[config.mk]
export PLATFORM = asap7
export DESIGN_NAME = cache_mem_arbiter
export DESIGN_NICKNAME = d
export VERILOG_FILES = /design/src/rtl/cache_mem_arbiter.sv
export SDC_FILE = /design/constraint.sdc
export NUM_CORES = 1
export LEC_CHECK = 0
export ABC_CLOCK_PERIOD_IN_PS = 150
export BUFFER_PORTS_ARGS = -buffer_cell BUFx2_ASAP7_75t_R
export CORE_MARGIN = 2.5
export CORE_UTILIZATION = 41
export CORNER = BC
export CTS_BUF_LIST = BUFx4_ASAP7_75t_R BUFx8_ASAP7_75t_R
export DETAILED_ROUTE_END_ITERATION = 10
export HOLD_SLACK_MARGIN = 8.0
export PLACE_DENSITY = 0.92
export SLEW_MARGIN = 20
export SYNTH_ARGS = -nofsm -noshare
export SYNTH_HDL_FRONTEND = slang
export SYNTH_SLANG_ARGS = --single-unit
[constraint.sdc]
# times in ps, capacitances in fF
create_clock -name clk -period 150 [get_ports clk]
set_input_delay 22.5 -clock clk [delete_from_list [all_inputs] [get_ports clk]]
set_output_delay 22.5 -clock clk [all_outputs]
set_load 5 [all_outputs]
[src/rtl/cache_mem_arbiter.sv]
// Shares the single multicycle main memory between the I-cache and D-cache miss paths:
// round-robin grant, 8-word block fill sequencing, and single-cycle D-cache write-through.
module cache_mem_arbiter #(
  parameter int ADDR_W = 16,
  parameter int DATA_W = 16,
  parameter int WORDS  = 8
) (
  input  logic              clk,
  input  logic              rst_n,
  input  logic              icache_req,
  input  logic [ADDR_W-1:0] icache_addr,
  input  logic              dcache_req,
  input  logic              dcache_wr,
  input  logic [ADDR_W-1:0] dcache_addr,
  input  logic [DATA_W-1:0] dcache_wdata,
  input  logic              mem_data_valid,
  input  logic [DATA_W-1:0] mem_rdata,
  output logic              mem_enable,
  output logic              mem_wr,
  output logic [ADDR_W-1:0] mem_addr,
  output logic [DATA_W-1:0] mem_wdata,
  output logic              icache_busy,
  output logic              dcache_busy,
  output logic              icache_fill_we,
  output logic              dcache_fill_we,
  output logic [ADDR_W-1:0] fill_addr,
  output logic [DATA_W-1:0] fill_data,
  output logic              icache_done,
  output logic              dcache_done
);

  localparam int IDX_W = $clog2(WORDS);
  localparam int CNT_W = IDX_W + 1;
  localparam int OFF_W = IDX_W + 1;
  localparam logic [CNT_W-1:0] CNT_WORDS = CNT_W'(WORDS);
  localparam logic [CNT_W-1:0] CNT_LAST  = CNT_W'(WORDS - 1);
  localparam logic [CNT_W-1:0] CNT_ONE   = CNT_W'(1);

  typedef enum logic [1:0] {IDLE, I_FILL, D_FILL, D_WRITE} state_t;

  state_t                state_q, state_d;
  logic [ADDR_W-1:OFF_W] base_q, base_d;
  logic [CNT_W-1:0]      iss_cnt_q, iss_cnt_d;
  logic [CNT_W-1:0]      rtn_cnt_q, rtn_cnt_d;
  logic                  last_grant_q, last_grant_d;
  logic                  fill_active;
  logic                  fill_ret;
  logic                  grant_i;
  logic                  unused_addr_bits;

  // Fills are always block-aligned, so the I-side offset bits carry no information.
  assign unused_addr_bits = ^icache_addr[OFF_W-1:0];

  assign fill_active = (state_q == I_FILL) || (state_q == D_FILL);
  assign fill_ret    = fill_active && mem_data_valid && (rtn_cnt_q < CNT_WORDS);
  assign grant_i     = icache_req && (!dcache_req || last_grant_q);

  always_ff @(posedge clk or negedge rst_n) begin
    if (!rst_n) begin
      state_q      <= IDLE;
      base_q       <= '0;
      iss_cnt_q    <= '0;
      rtn_cnt_q    <= '0;
      last_grant_q <= 1'b1;
    end else begin
      state_q      <= state_d;
      base_q       <= base_d;
      iss_cnt_q    <= iss_cnt_d;
      rtn_cnt_q    <= rtn_cnt_d;
      last_grant_q <= last_grant_d;
    end
  end

  always_comb begin
    state_d        = state_q;
    base_d         = base_q;
    iss_cnt_d      = iss_cnt_q;
    rtn_cnt_d      = rtn_cnt_q;
    last_grant_d   = last_grant_q;
    mem_enable     = 1'b0;
    mem_wr         = 1'b0;
    mem_addr       = '0;
    mem_wdata      = '0;
    icache_fill_we = 1'b0;
    dcache_fill_we = 1'b0;
    icache_done    = 1'b0;
    dcache_done    = 1'b0;

    case (state_q)
      IDLE: begin
        if (icache_req || dcache_req) begin
          base_d       = grant_i ? icache_addr[ADDR_W-1:OFF_W] : dcache_addr[ADDR_W-1:OFF_W];
          iss_cnt_d    = '0;
          rtn_cnt_d    = '0;
          last_grant_d = !grant_i;
          if (grant_i)        state_d = I_FILL;
          else if (dcache_wr) state_d = D_WRITE;
          else                state_d = D_FILL;
        end
      end

      // Issue and return run independently; only the last returned word ends the fill.
      I_FILL, D_FILL: begin
        if (iss_cnt_q < CNT_WORDS) begin
          mem_enable = 1'b1;
          mem_addr   = {base_q, iss_cnt_q[IDX_W-1:0], 1'b0};
          iss_cnt_d  = iss_cnt_q + CNT_ONE;
        end
        if (fill_ret) begin
          icache_fill_we = (state_q == I_FILL);
          dcache_fill_we = (state_q == D_FILL);
          rtn_cnt_d      = rtn_cnt_q + CNT_ONE;
          if (rtn_cnt_q == CNT_LAST) begin
            icache_done = (state_q == I_FILL);
            dcache_done = (state_q == D_FILL);
            state_d     = IDLE;
          end
        end
      end

      D_WRITE: begin
        mem_enable  = 1'b1;
        mem_wr      = 1'b1;
        mem_addr    = dcache_addr;
        mem_wdata   = dcache_wdata;
        dcache_done = 1'b1;
        state_d     = IDLE;
      end

      default: state_d = IDLE;
    endcase
  end

  assign fill_addr   = {base_q, rtn_cnt_q[IDX_W-1:0], 1'b0};
  assign fill_data   = mem_rdata;
  assign icache_busy = icache_req & ~icache_done;
  assign dcache_busy = dcache_req & ~dcache_done;

endmodule
* Yosys cells after proc, flatten, opt, wreduce, memory -nomap -nowiden
Cells that the tools add are included.
** Operators by class
- Add/subtract/negate cells :: 2
- Order comparisons :: 2
- Eq/ne operators :: 8
- Multiplexer cells :: 28
- Bitwise logic cells :: 4
- Reduce and logical (&&, ||, !) cells :: 15
** Operators by type and width (count)
- $mux 16 :: 2
- $pmux 16 s2 :: 1
- $pmux 4 s2 :: 2
- $mux 1 :: 12
- $mux 12 :: 1
- $mux 4 :: 3
- $reduce_and 3->1 :: 3
- $add 4x1->4 const B :: 2
- $lt 4x4->1 const B :: 2
- $mux 2 :: 4
- $ne 2x2->1 const B :: 4
- $pmux 2 s3 :: 1
- $eq 2x2->1 const B :: 2
- $eq 4x3->1 const B :: 1
- $pmux 1 s2 :: 2
- $logic_and 1x1->1 :: 3
- $logic_or 1x1->1 :: 3
- $and 1x1->1 :: 2
- $eq 2x1->1 const B :: 1
- $logic_not 1->1 :: 2
- $logic_not 2->1 :: 1
- $not 1->1 :: 2
- $reduce_and 2->1 :: 1
- $reduce_bool 2->1 :: 1
- $reduce_or 2->1 :: 1
** Word-level totals
- Bits in registers :: 23
- Output and inout bits :: 72
- Word-level logic and storage cells :: 64

* Depth between registers and ports, before layout
Gate-level depths: netlist of the first run.
- Depth after elaboration :: 8
- Gate-level depth with buffers :: 6

* Worst setup path before layout of the first run
No wires, ideal clock.
- Kind :: reg-to-output
- Start :: register state_q[0]
- End :: output port mem_addr[10]
- Arrival :: 146.1 ps
- Data required time :: 127.5 ps
- Slack :: -18.6 ps
- Cell stages (with the launch flop) :: 6
- Buffers on the path :: 3
- Cell sequence :: DFFASRHQNx1 > BUFx6f > XOR2x2 > BUFx6f > BUFx3 > AO32x1
** Between the ends
- Word-level cells in the longest chain between the ends :: 3
** Ends and longest elaborated chain
- from (decl) :: line 41 : state_t state_q, state_d;
- from (signal assigned) :: line 66 : state_q <= state_d;
- $eq 2x1->1 or $eq 2x2->1 (tied branches) :: line 89 : case (state_q)
- $reduce_or 2->1 :: line 89
- $pmux 16 s2 (*) :: line 89
- to (decl) :: line 20 : output logic [ADDR_W-1:0] mem_addr,
Every way passes the cells marked *; elsewhere a longest branch is shown, timed or not.

* Worst setup path in the final report of the first run
- Start :: register state_q[0]
- End :: output port mem_addr[3]
Same word-level chain as after synthesis.

==> run summary, run 1 <==
## Drt
• 2750 — via count
• 984 um — total routed wirelength
• 84 — violation count after the first detailed-routing iteration
• 0 — DR DRC count
• 0 — antenna violation net count after detailed routing
• 417 um — total M3 wirelength after detailed routing
• 6.293 — drt via density
• 162 um — total length of routed M4 wires
• 2.252 um — wire length per cell after detailed routing
• 4 — number of detailed-route iterations in the first pass
• 342 um — M2 layer wirelength in the final routing

## STA
• 0.7540 — Max-slew headroom
• 1.390 — final worst-path cycle share
• 78.72 ps — slew at the pin with the worst max-slew slack
• 4795 MHz — fmax
• 208.6 ps — Final min period
• -58.56 ps — fin worst setup slack
• 62 — count of final setup violators
• 0 — hold violation count in the final report
• true — unrepaired setup endpoints after global routing
• 2.651 ps — Worst Skew
• 0 — max-slew violation count
• 9.497 ps — post-route worst hold slack

## Placed design
• -20.23 ps — Place WS
• 741.3 um — Detailed Place HPWL
• 36.74 um2 — area post-placement
• 104 — number of port buffers
• 0.5155 — weighted congestion reported at the end of routability-driven placement

## Global route
• 0.06553 — GRT Total Usage
• 1451 um — wire length of the first global-routing pass
• 2574 — via count of the first global-routing pass
• 0 — Congestion Overflow GR
• 23 — pin count of the biggest net entering global routing

## Die
• 142 — I/O pin cnt
• 13.12 um — height of the die
• 29 — total number of placement rows
• 13.12 um — die extent in x
• 172.2 um2 — Die Area
• 63.00 um2 — placeable core area
• 0.4293 — initial standard-cell utilization of the core

## Run status
• setup timing — failing checks
• complete, but fails checks — status

## Critical path
• state_q[0] — Worst Setup SP
• 6 — worst-path maximum fanout
• -44 ps — setup slack of the most critical reg-to-reg path
• reg -> out — type of the worst setup path
• 7 — FF-to-FF path depth
• output pin — Worst setup EP type
• base_q[10] — endpoint of the most critical register-to-register path
• register — nature of the critical path startpoint
• 128 ps — worst path required time
• 186 ps — Data arrival, critical path
• state_q[1] — beginning of the worst register-to-register path

## Layout
• BUFx2_ASAP7_75t_R, BUFx3_ASAP7_75t_R, BUFx6f_ASAP7_75t_R, INVx1_ASAP7_75t_R — most used cells in the layout excluding fill and tap cells
• BUFx2_ASAP7_75t_R — leading cell type in the layout, fill and taps excluded
• 318 — Filler Cell Count
• 0.6069 — share of post-route cells with drive strength above 1
• 59.78% — post-synthesis to final-layout area growth
• 0 — antenna diode count
• 43.22 um2 — post-route cell area
• 450 — Total Nets Final

## Pwr
• 17330 uV — worst supply voltage drop on vdd
• 70420 nW/um2 — Pwr per Cell Area
• 0.02676 uW — leakage
• 3043 uW — Power, Total

## Synthesis
• 27.05 um2 — area of the mapped netlist
• 1 — Synth warnings
• 0.005930 — xor/xnor cell area share of the yosys netlist
• 27 — distinct cell type count after synthesis
• 0.3067 — compound-gate portion of the synthesized area
• 0.1181 um2 — Post-Synthesis Mean Instance Area
• 0.1833 — simple-gate area share of the yosys netlist
• 0.3224 — post-synthesis sequential area ratio
• 23 — flip-flop and latch count after synthesis
• DFFASRHQNx1_ASAP7_75t_R, BUFx2_ASAP7_75t_R, AND2x2_ASAP7_75t_R, AO21x1_ASAP7_75t_R, AOI22x1_ASAP7_75t_R — ranking of synthesized cells by area
• 229 — Gate Count Post-Synth
• DFFASRHQNx1_ASAP7_75t_R — post-synthesis cell type with the largest combined area
• 0.3224 — area share of the leading cell type in the synthesized netlist
• compound AO/OA/AOI/OAI gates — largest family of logic cells by synthesized area
• 0 — adder and majority gate portion of the synthesized area

## Clock network
• 2 — largest buffer count on any clock path
• 1 — # H-tree levels
• 40 ps — Worst-Skew Late Latency
• BUFx4_ASAP7_75t_R — root buffer cell
• built — clock tree from TritonCTS
• 3 — CTS Buf Count
• 23 — clock net sink count
• 19 ps — clock-pin slew on the worst setup and hold paths

## Run
• 0 — number of maximum-capacitance constraint violations

## Min path
• 4 — number of stages on the worst hold path
• in -> reg — min-delay worst type
• base_q[14] — hold-critical path endpoint
• icache_addr[14] — Worst Hold Launch

-- power by group --
group | switching, uW | internal, uW
Sequential | 89.0 | 391
Combinational | 1210 | 1220
Clock | 71.5 | 64.0
-- cells by family after synthesis --
| family | count (synthesis) |
|---|---|
| other | 2 |
| AND/OR/NAND/NOR | 56 |
| XOR/XNOR | 1 |
| buffers and inverters | 73 |
| flip-flops | 23 |
| AO/OA/AOI/OAI | 74 |
-- layer usage --
layer  track usage  part of all wire  vias to the layer above
M7               0                 0                        -
M6       0.0003487                 0                        0
M5         0.02523             0.061                        2
M4         0.04931              0.16                       77
M3          0.1178              0.42                      232
M2          0.1300              0.35                     1409
M1               -                 -                     1030
-- metrics by stage --
stage | util | setup TNS, ps | cells
floorplan | - | -158.0 | 251
global placement | 0.5832 | -574.1 | 398
detailed placement | 0.5832 | -639.6 | 398
CTS | 0.6762 | -2838 | 436
global route | 0.6860 | -3193 | 437
finish | 0.6860 | -2978 | 437
-- worst max-delay path, cell delays in order (launching register included) --
cell                     delay, ps
DFFASRHQNx1_ASAP7_75t_R         48
XOR2x2_ASAP7_75t_R              32
BUFx6f_ASAP7_75t_R              14
AND3x1_ASAP7_75t_R              21
AO21x2_ASAP7_75t_R              15
BUFx6f_ASAP7_75t_R              13
-- sequential cells by signal (all words and copies together), names as in the netlist --
signal        count
last_grant_q      1
state_q           2
base_q           12
rtn_cnt_q         4
iss_cnt_q         4
-- synth_stat cells (all sizes together) --
master	n
AND3	6
INV	35
OR3	2
AOI21	2
OA21	15
AOI22	12
NAND2	15
DFFASRHQN	23
AO22	1
OA211	3
XOR2	1
AO221	3
BUF	38
AND4	4
OR2	2
AND2	21
AO32	15
TIELO	1
NOR2	6
OAI21	1
OA22	1
AO21	21
TIEHI	1
-- repair_timing --
action / in CTS / in global routing
endpoints found under the hold margin: 36 / 0
resized for setup: 107 / 14
pin swaps: 11 / 12
setup buffers: 11 / 2
gates cloned: 4 / 0
hold buffers: 19 / 0
endpoints found under the setup margin: 64 / 65
-- cell type report --
type	count	area, um2	area share
flip-flops and latches	23	8.719	0.2018
tie cells	24	1.050	0.02429
multi-input cells	131	14.45	0.3343
repair buffers	162	15.24	0.3526
clock buffers	4	0.4082	0.009447
inverters	35	1.662	0.03846
well taps	58	1.691	0.03914
-- worst max path at each step --
| stage | end | depth (start not counted) |
|---|---|---|
| global route | mem_wdata[5] | 6 |
| detailed placement | base_q[5] | 6 |
| finish | mem_addr[3] | 5 |
| floorplan | mem_addr[10] | 5 |
| CTS | icache_busy | 6 |
| global placement | base_q[14] | 6 |
Power figures use the tool's default switching activity.
==> run 2: changes to the inputs <==
--- a/config.mk
+++ b/config.mk
@@ -12,6 +12,7 @@
 export CORNER = BC
 export CTS_BUF_LIST = BUFx4_ASAP7_75t_R BUFx8_ASAP7_75t_R
 export DETAILED_ROUTE_END_ITERATION = 10
+export GPL_TIMING_DRIVEN = 0
 export HOLD_SLACK_MARGIN = 8.0
 export PLACE_DENSITY = 0.92
 export SLEW_MARGIN = 20
==> run summary, run 2 (synthesis gave the netlist of run 1 again) <==
## Critical path
• output pin — Worst setup EP type
• 3 — buffering stage count on the worst path with inverters included, +1
• XOR2x2, BUFx6f, BUFx12f, AO32x2, BUFx6f — ordered list of cells on the worst path
• BUFx6f_ASAP7_75t_R — most frequent cell on the critical path
• register — nature of the critical path startpoint
• reg -> out — type of the worst setup path
• 191 ps — Data arrival, critical path, +5 ps
• 7 — worst-path maximum fanout, +1
• 51 ps — highest cell delay on the worst timing path, +3 ps
• flip-flops — cell type group with the largest total delay on the critical path
• 128 ps — worst path required time, about the same
• DFFASRHQNx1_ASAP7_75t_R — slowest library cell on the worst path

## Pwr
• 0.037 — part of the total power dissipated in the clock network, -0.008
• 0.822 — part of the power in combinational logic, +0.024
• 1485 uW — sw power, +8.3%
• 0.03015 uW — leakage, +13%
• 0.141 — Reg power frac, -0.017
• 71140 nW/um2 — Pwr per Cell Area, +1.0%
• 1924 uW — design internal power, +15%
• 0.4356 — switch share, -0.01526
• 15470 uV — worst supply voltage drop on vdd, -11%

## Clock network
• 23 — clock net sink count, unchanged
• 3 — CTS Buf Count, unchanged
• built — clock tree from TritonCTS
• 1 — # H-tree levels, unchanged
• 2 — largest buffer count on any clock path, unchanged
• 20 ps — clock-pin slew on the worst setup and hold paths, about the same
• BUFx4_ASAP7_75t_R — root buffer cell
• 40 ps — Worst-Skew Late Latency, about the same

## Die
• 29 — total number of placement rows, unchanged
• 13.12 um — height of the die, unchanged
• 0.4293 — initial standard-cell utilization of the core, unchanged
• 13.12 um — die extent in x, unchanged
• 172.2 um2 — Die Area, unchanged
• 63.00 um2 — placeable core area, unchanged
• 142 — I/O pin cnt, unchanged

## Run
• 0 — number of maximum-capacitance constraint violations, unchanged

## STA
• 4690 MHz — fmax, -2.2%
• true — unrepaired setup endpoints after global routing
• 0 — max-slew violation count, unchanged
• 213.2 ps — Final min period, +4.644 ps
• 0 — hold violation count in the final report, unchanged
• 1.421 — final worst-path cycle share, +0.03096
• 2.449 ps — Worst Skew, -0.2021 ps
• 73.92 ps — slew at the pin with the worst max-slew slack, -4.800 ps
• -63.20 ps — fin worst setup slack, -4.644 ps
• 0.7690 — Max-slew headroom, +0.01500
• 64 — count of final setup violators, +3.2%

## Layout
• 0.7607 — final standard cell utilization of the core, +0.07475
• 47.92 um2 — post-route cell area, +11%
• base_q (12), iss_cnt_q (4), rtn_cnt_q (4) — largest registers
• 0.6543 — share of post-route cells with drive strength above 1, +0.04743
• 502 — Total Nets Final, +12%
• BUFx2_ASAP7_75t_R, BUFx6f_ASAP7_75t_R, BUFx3_ASAP7_75t_R, INVx1_ASAP7_75t_R — most used cells in the layout excluding fill and tap cells
• base_q — largest reg by FF count
• 285 — Filler Cell Count, -10%
• 0 — antenna diode count, unchanged
• 77.20% — post-synthesis to final-layout area growth
• 489 — Non-Filler Instances, +12%
• 12 — number of flip-flops in the largest register, unchanged
• BUFx2_ASAP7_75t_R — leading cell type in the layout, fill and taps excluded

## Run status
• setup timing — failing checks
• complete, but fails checks — status

## Global route
• 2789 — via count of the first global-routing pass, +8.4%
• 0 — Congestion Overflow GR, unchanged
• 1613 um — wire length of the first global-routing pass, +11%
• 0.07305 — GRT Total Usage, +0.007522
• 23 — pin count of the biggest net entering global routing, unchanged

## Min path
• in -> reg — min-delay worst type

## Placed design
• 429 — Post-Place Cells, +7.8%
• 0.5025 — weighted congestion reported at the end of routability-driven placement, -2.5%
• 848.2 um — Detailed Place HPWL, +14%
• 38.74 um2 — area post-placement, +5.4%
• 120 — number of port buffers, +15%

## Drt
• 4 — number of detailed-route iterations in the first pass, unchanged
• 0 — DR DRC count, unchanged
• 6.335 — drt via density, +0.67%
• 2.434 um — wire length per cell after detailed routing, +8.1%
• 1190 um — total routed wirelength, +21%
• 0 — antenna violation net count after detailed routing, unchanged
• 78 — violation count after the first detailed-routing iteration, -7.1%
• 3098 — via count, +13%

==> run 2: cell type report <==
class / count / area [um2] / share of cell area
timing repair buffer: 178 / 16.75 / 0.3496
multi-input combinational: 132 / 14.26 / 0.2975
sequential: 23 / 8.719 / 0.1819
buffer: 35 / 3.485 / 0.07271
tap: 58 / 1.691 / 0.03529
inverter: 35 / 1.604 / 0.03347
tie: 24 / 1.050 / 0.02190
clock buffer: 3 / 0.3062 / 0.006389
clock inverter: 1 / 0.05832 / 0.001217
==> run 2: power by group through the flow <==
stage / sequential (uW) / combinational, uW / clock (uW)
after global routing: 487 / 2890 / 131
after global placement: 489 / 1980 / 0
after detailed placement: 492 / 2000 / 0
after floorplan: 480 / 1530 / 0
after CTS: 477 / 2500 / 125
final: 481 / 2800 / 125
==> run 2: repair_timing <==
action | CTS | global route
endpoints found under the hold margin | 36 | 0
setup buffers | 19 | 15
hold buffers | 19 | 0
gates cloned | 2 | 4
endpoints found under the setup margin | 62 | 66
pin swaps | 12 | 17
resized for setup | 70 | 87
==> run 2: per-stage QoR <==
step           setup WS, ps  power [uW]  TNS [ps]  hold WS [ps]
2_1_floorplan        -12.32        2010    -158.0        -3.292
3_3_place_gp         -29.61        2467    -721.0         35.95
3_5_place_dp         -31.63        2490    -782.1         35.87
4_1_cts              -66.46        3106     -2847         9.499
5_1_grt              -68.27        3505     -3349         9.111
6_report             -63.20        3410     -3062         9.526
==> run 2: path summary, 6_finish.rpt <==
path                            startpoint            to  slack, ps  cells past startpoint
max                             state_q[1]  mem_addr[10]        -63                      5
min                        icache_addr[13]    base_q[13]         10                      4
max reg2reg                     state_q[1]  rtn_cnt_q[1]        -58                      9
min reg2reg                      base_q[6]     base_q[6]         39                      1
max in group asynchronous            rst_n     base_q[9]         96                      5
min in group asynchronous            rst_n  last_grant_q         17                      5
==> run 2: worst register-to-register path, stage delays in order, from the launching register on <==
cell	delay, ps
DFFASRHQNx1_ASAP7_75t_R	51
XOR2x2_ASAP7_75t_R	32
BUFx6f_ASAP7_75t_R	16
BUFx3_ASAP7_75t_R	15
BUFx6f_ASAP7_75t_R	11
BUFx6f_ASAP7_75t_R	10
BUFx6f_ASAP7_75t_R	10
BUFx4f_ASAP7_75t_R	13
AND4x1_ASAP7_75t_R	23
AO221x1_ASAP7_75t_R	16
==> run 2: per-layer routing <==
metal	track usage	part of all wire	vias to the layer above	wire (um)
M7	0	0	-	0
M6	0	0	0	0
M5	0.03005	0.065	0	77
M4	0.05742	0.16	56	193
M3	0.1317	0.43	307	513
M2	0.1409	0.34	1600	405
M1	-	-	1135	-
==> run 3: changes to the inputs <==
--- a/config.mk
+++ b/config.mk
@@ -7,14 +7,17 @@
 export LEC_CHECK = 0
 export ABC_CLOCK_PERIOD_IN_PS = 150
 export BUFFER_PORTS_ARGS = -buffer_cell BUFx2_ASAP7_75t_R
+export CORE_ASPECT_RATIO = 1.75
 export CORE_MARGIN = 2.5
 export CORE_UTILIZATION = 41
 export CORNER = BC
 export CTS_BUF_LIST = BUFx4_ASAP7_75t_R BUFx8_ASAP7_75t_R
+export CTS_CLUSTER_SIZE = 24
 export DETAILED_ROUTE_END_ITERATION = 10
 export GPL_TIMING_DRIVEN = 0
 export HOLD_SLACK_MARGIN = 8.0
 export PLACE_DENSITY = 0.92
+export SKIP_CTS_REPAIR_TIMING = 1
 export SLEW_MARGIN = 20
 export SYNTH_ARGS = -nofsm -noshare
 export SYNTH_HDL_FRONTEND = slang
==> run summary, run 3 (synthesis gave the netlist of run 1 again) <==
## Pwr
• 13540 uV — worst supply voltage drop on vdd, -12%
• 0.02702 uW — leakage, -10%
• 69440 nW/um2 — Pwr per Cell Area, -2.4%

## Clock network
• built — clock tree from TritonCTS
• 2 — largest buffer count on any clock path, unchanged
• 23 — clock net sink count, unchanged
• BUFx4_ASAP7_75t_R — root buffer cell
• 40 ps — Worst-Skew Late Latency, about the same
• 19 ps — clock-pin slew on the worst setup and hold paths, about the same
• 1 — # H-tree levels, unchanged
• 3 — CTS Buf Count, unchanged

## STA
• 0 — hold violation count in the final report, unchanged
• 0.7645 — Max-slew headroom, -0.004524
• 0 — max-slew violation count, unchanged
• -67.87 ps — fin worst setup slack, -4.668 ps
• 1.452 — final worst-path cycle share, +0.03112
• 2.367 ps — Worst Skew, -0.08175 ps
• 217.9 ps — Final min period, +4.668 ps
• 8.407 ps — post-route worst hold slack, -1.119 ps
• true — unrepaired setup endpoints after global routing
• 75.37 ps — slew at the pin with the worst max-slew slack, +1.448 ps
• 4590 MHz — fmax, -2.1%
• -2819 ps — total negative setup slack, +242.9 ps
• 64 — count of final setup violators, unchanged

## Die
• 175.4 um2 — Die Area, +1.9%
• 15.74 um — height of the die, +20%
• 39 — total number of placement rows, +34%
• 0.4247 — initial standard-cell utilization of the core, -0.004618
• 63.69 um2 — placeable core area, +1.1%
• 11.14 um — die extent in x, -15%
• 142 — I/O pin cnt, unchanged

## Critical path
• 195 ps — Data arrival, critical path, +5 ps
• BUFx6f_ASAP7_75t_R — most frequent cell on the critical path
• 128 ps — worst path required time, about the same
• 44 ps — highest cell delay on the worst timing path, -7 ps
• DFFASRHQNx1_ASAP7_75t_R — slowest library cell on the worst path
• BUFx6f, XOR2x2, BUFx6f, BUFx12f, AO32x2, BUFx6f — ordered list of cells on the worst path
• output pin — Worst setup EP type
• register — nature of the critical path startpoint
• reg -> out — type of the worst setup path
• 6 — worst-path maximum fanout, -1

## Run
• 0 — number of maximum-capacitance constraint violations, unchanged

## Placed design
• 0.5533 — weighted congestion reported at the end of routability-driven placement, +10%
• 39.32 um2 — area post-placement, +1.5%
• 120 — number of port buffers, unchanged
• 873 um — Detailed Place HPWL, +2.9%

## Global route
• 24 — pin count of the biggest net entering global routing, +4.3%
• 1438 um — wire length of the first global-routing pass, -11%
• 0 — Congestion Overflow GR, unchanged
• 0.06573 — GRT Total Usage, -0.007316
• 2484 — via count of the first global-routing pass, -11%

## Layout
• 0.7221 — final standard cell utilization of the core, -0.03863
• 0 — antenna diode count, unchanged
• BUFx2_ASAP7_75t_R — leading cell type in the layout, fill and taps excluded
• base_q — largest reg by FF count
• 12 — number of flip-flops in the largest register, unchanged
• BUFx2_ASAP7_75t_R, BUFx3_ASAP7_75t_R, INVx1_ASAP7_75t_R, BUFx6f_ASAP7_75t_R — most used cells in the layout excluding fill and tap cells
• 45.99 um2 — post-route cell area, -4.0%
• base_q (12), iss_cnt_q (4), rtn_cnt_q (4) — largest registers
• 70.03% — post-synthesis to final-layout area growth
• 0.6413 — share of post-route cells with drive strength above 1, -0.01296
• 492 — Total Nets Final, -2.0%

## Min path
• in -> reg — min-delay worst type

## Run status
• setup timing — failing checks
• complete, but fails checks — status

## Drt
• 1104 um — total routed wirelength, -7.2%
• 0 — antenna violation net count after detailed routing, unchanged
• 85 — violation count after the first detailed-routing iteration, +9.0%
• 4 — number of detailed-route iterations in the first pass, unchanged
• 5.856 — drt via density, -7.6%
• 0 — DR DRC count, unchanged
• 2922 — via count, -5.7%
• 2.212 um — wire length per cell after detailed routing, -9.1%

## run 3: power breakdown
part	switching, uW	leakage [uW]	internal, uW	total [uW]
clock network	71.6	0.000261	50.5	122
registers	90.7	0.00269	391	482
logic	1260	0.0241	1320	2590
## run 3: metal layers
| metal | vias to the layer above | part of all wire | wire length (um) | track usage |
|---|---|---|---|---|
| M2 | 1478 | 0.29 | 325 | 0.1096 |
| M7 | - | 0 | 0 | 0 |
| M4 | 57 | 0.19 | 205 | 0.06601 |
| M6 | 0 | 0 | 0 | 0 |
| M3 | 273 | 0.44 | 488 | 0.1216 |
| M1 | 1114 | - | - | - |
| M5 | 0 | 0.077 | 85 | 0.02936 |
## run 3: worst paths after layout
kind | to | cells past startpoint | startpoint | slack, ps
max | mem_addr[10] | 6 | state_q[1] | -68
min reg2reg | base_q[5] | 1 | base_q[5] | 39
max in group asynchronous | rtn_cnt_q[2] | 5 | rst_n | 95
max reg2reg | iss_cnt_q[1] | 6 | state_q[0] | -26
min in group asynchronous | last_grant_q | 5 | rst_n | 18
min | base_q[15] | 4 | icache_addr[15] | 8
## run 3: worst max-delay path, delay by kind of cell (launching register included)
| kind | cells | cell delay, ps |
|---|---|---|
| DFF | 1 | 44 |
| buffers and inverters | 4 | 60 |
| AOI/OAI and AO/OA | 1 | 21 |
| xor gates and xnor gates | 1 | 27 |
## run 3: cell type report
class	instances	area [um2]
inverters	35	1.545
plain buffers	37	3.601
fillers	282	17.70
flip-flops and latches	23	8.719
multi-input cells	131	13.71
well taps	78	2.274
tie cells	24	1.050
clock inverters	1	0.05832
repair buffers	167	14.73
clock buffers	3	0.3062
## run 3: per-stage QoR
stage          instances  setup WS (ps)  total power [uW]
2_1_floorplan        251         -12.32              2010
5_1_grt              499         -73.30              3283
3_3_place_gp         449         -30.74              2470
4_1_cts              453         -76.00              2613
3_5_place_dp         449         -30.96              2492
6_report             499         -67.87              3193
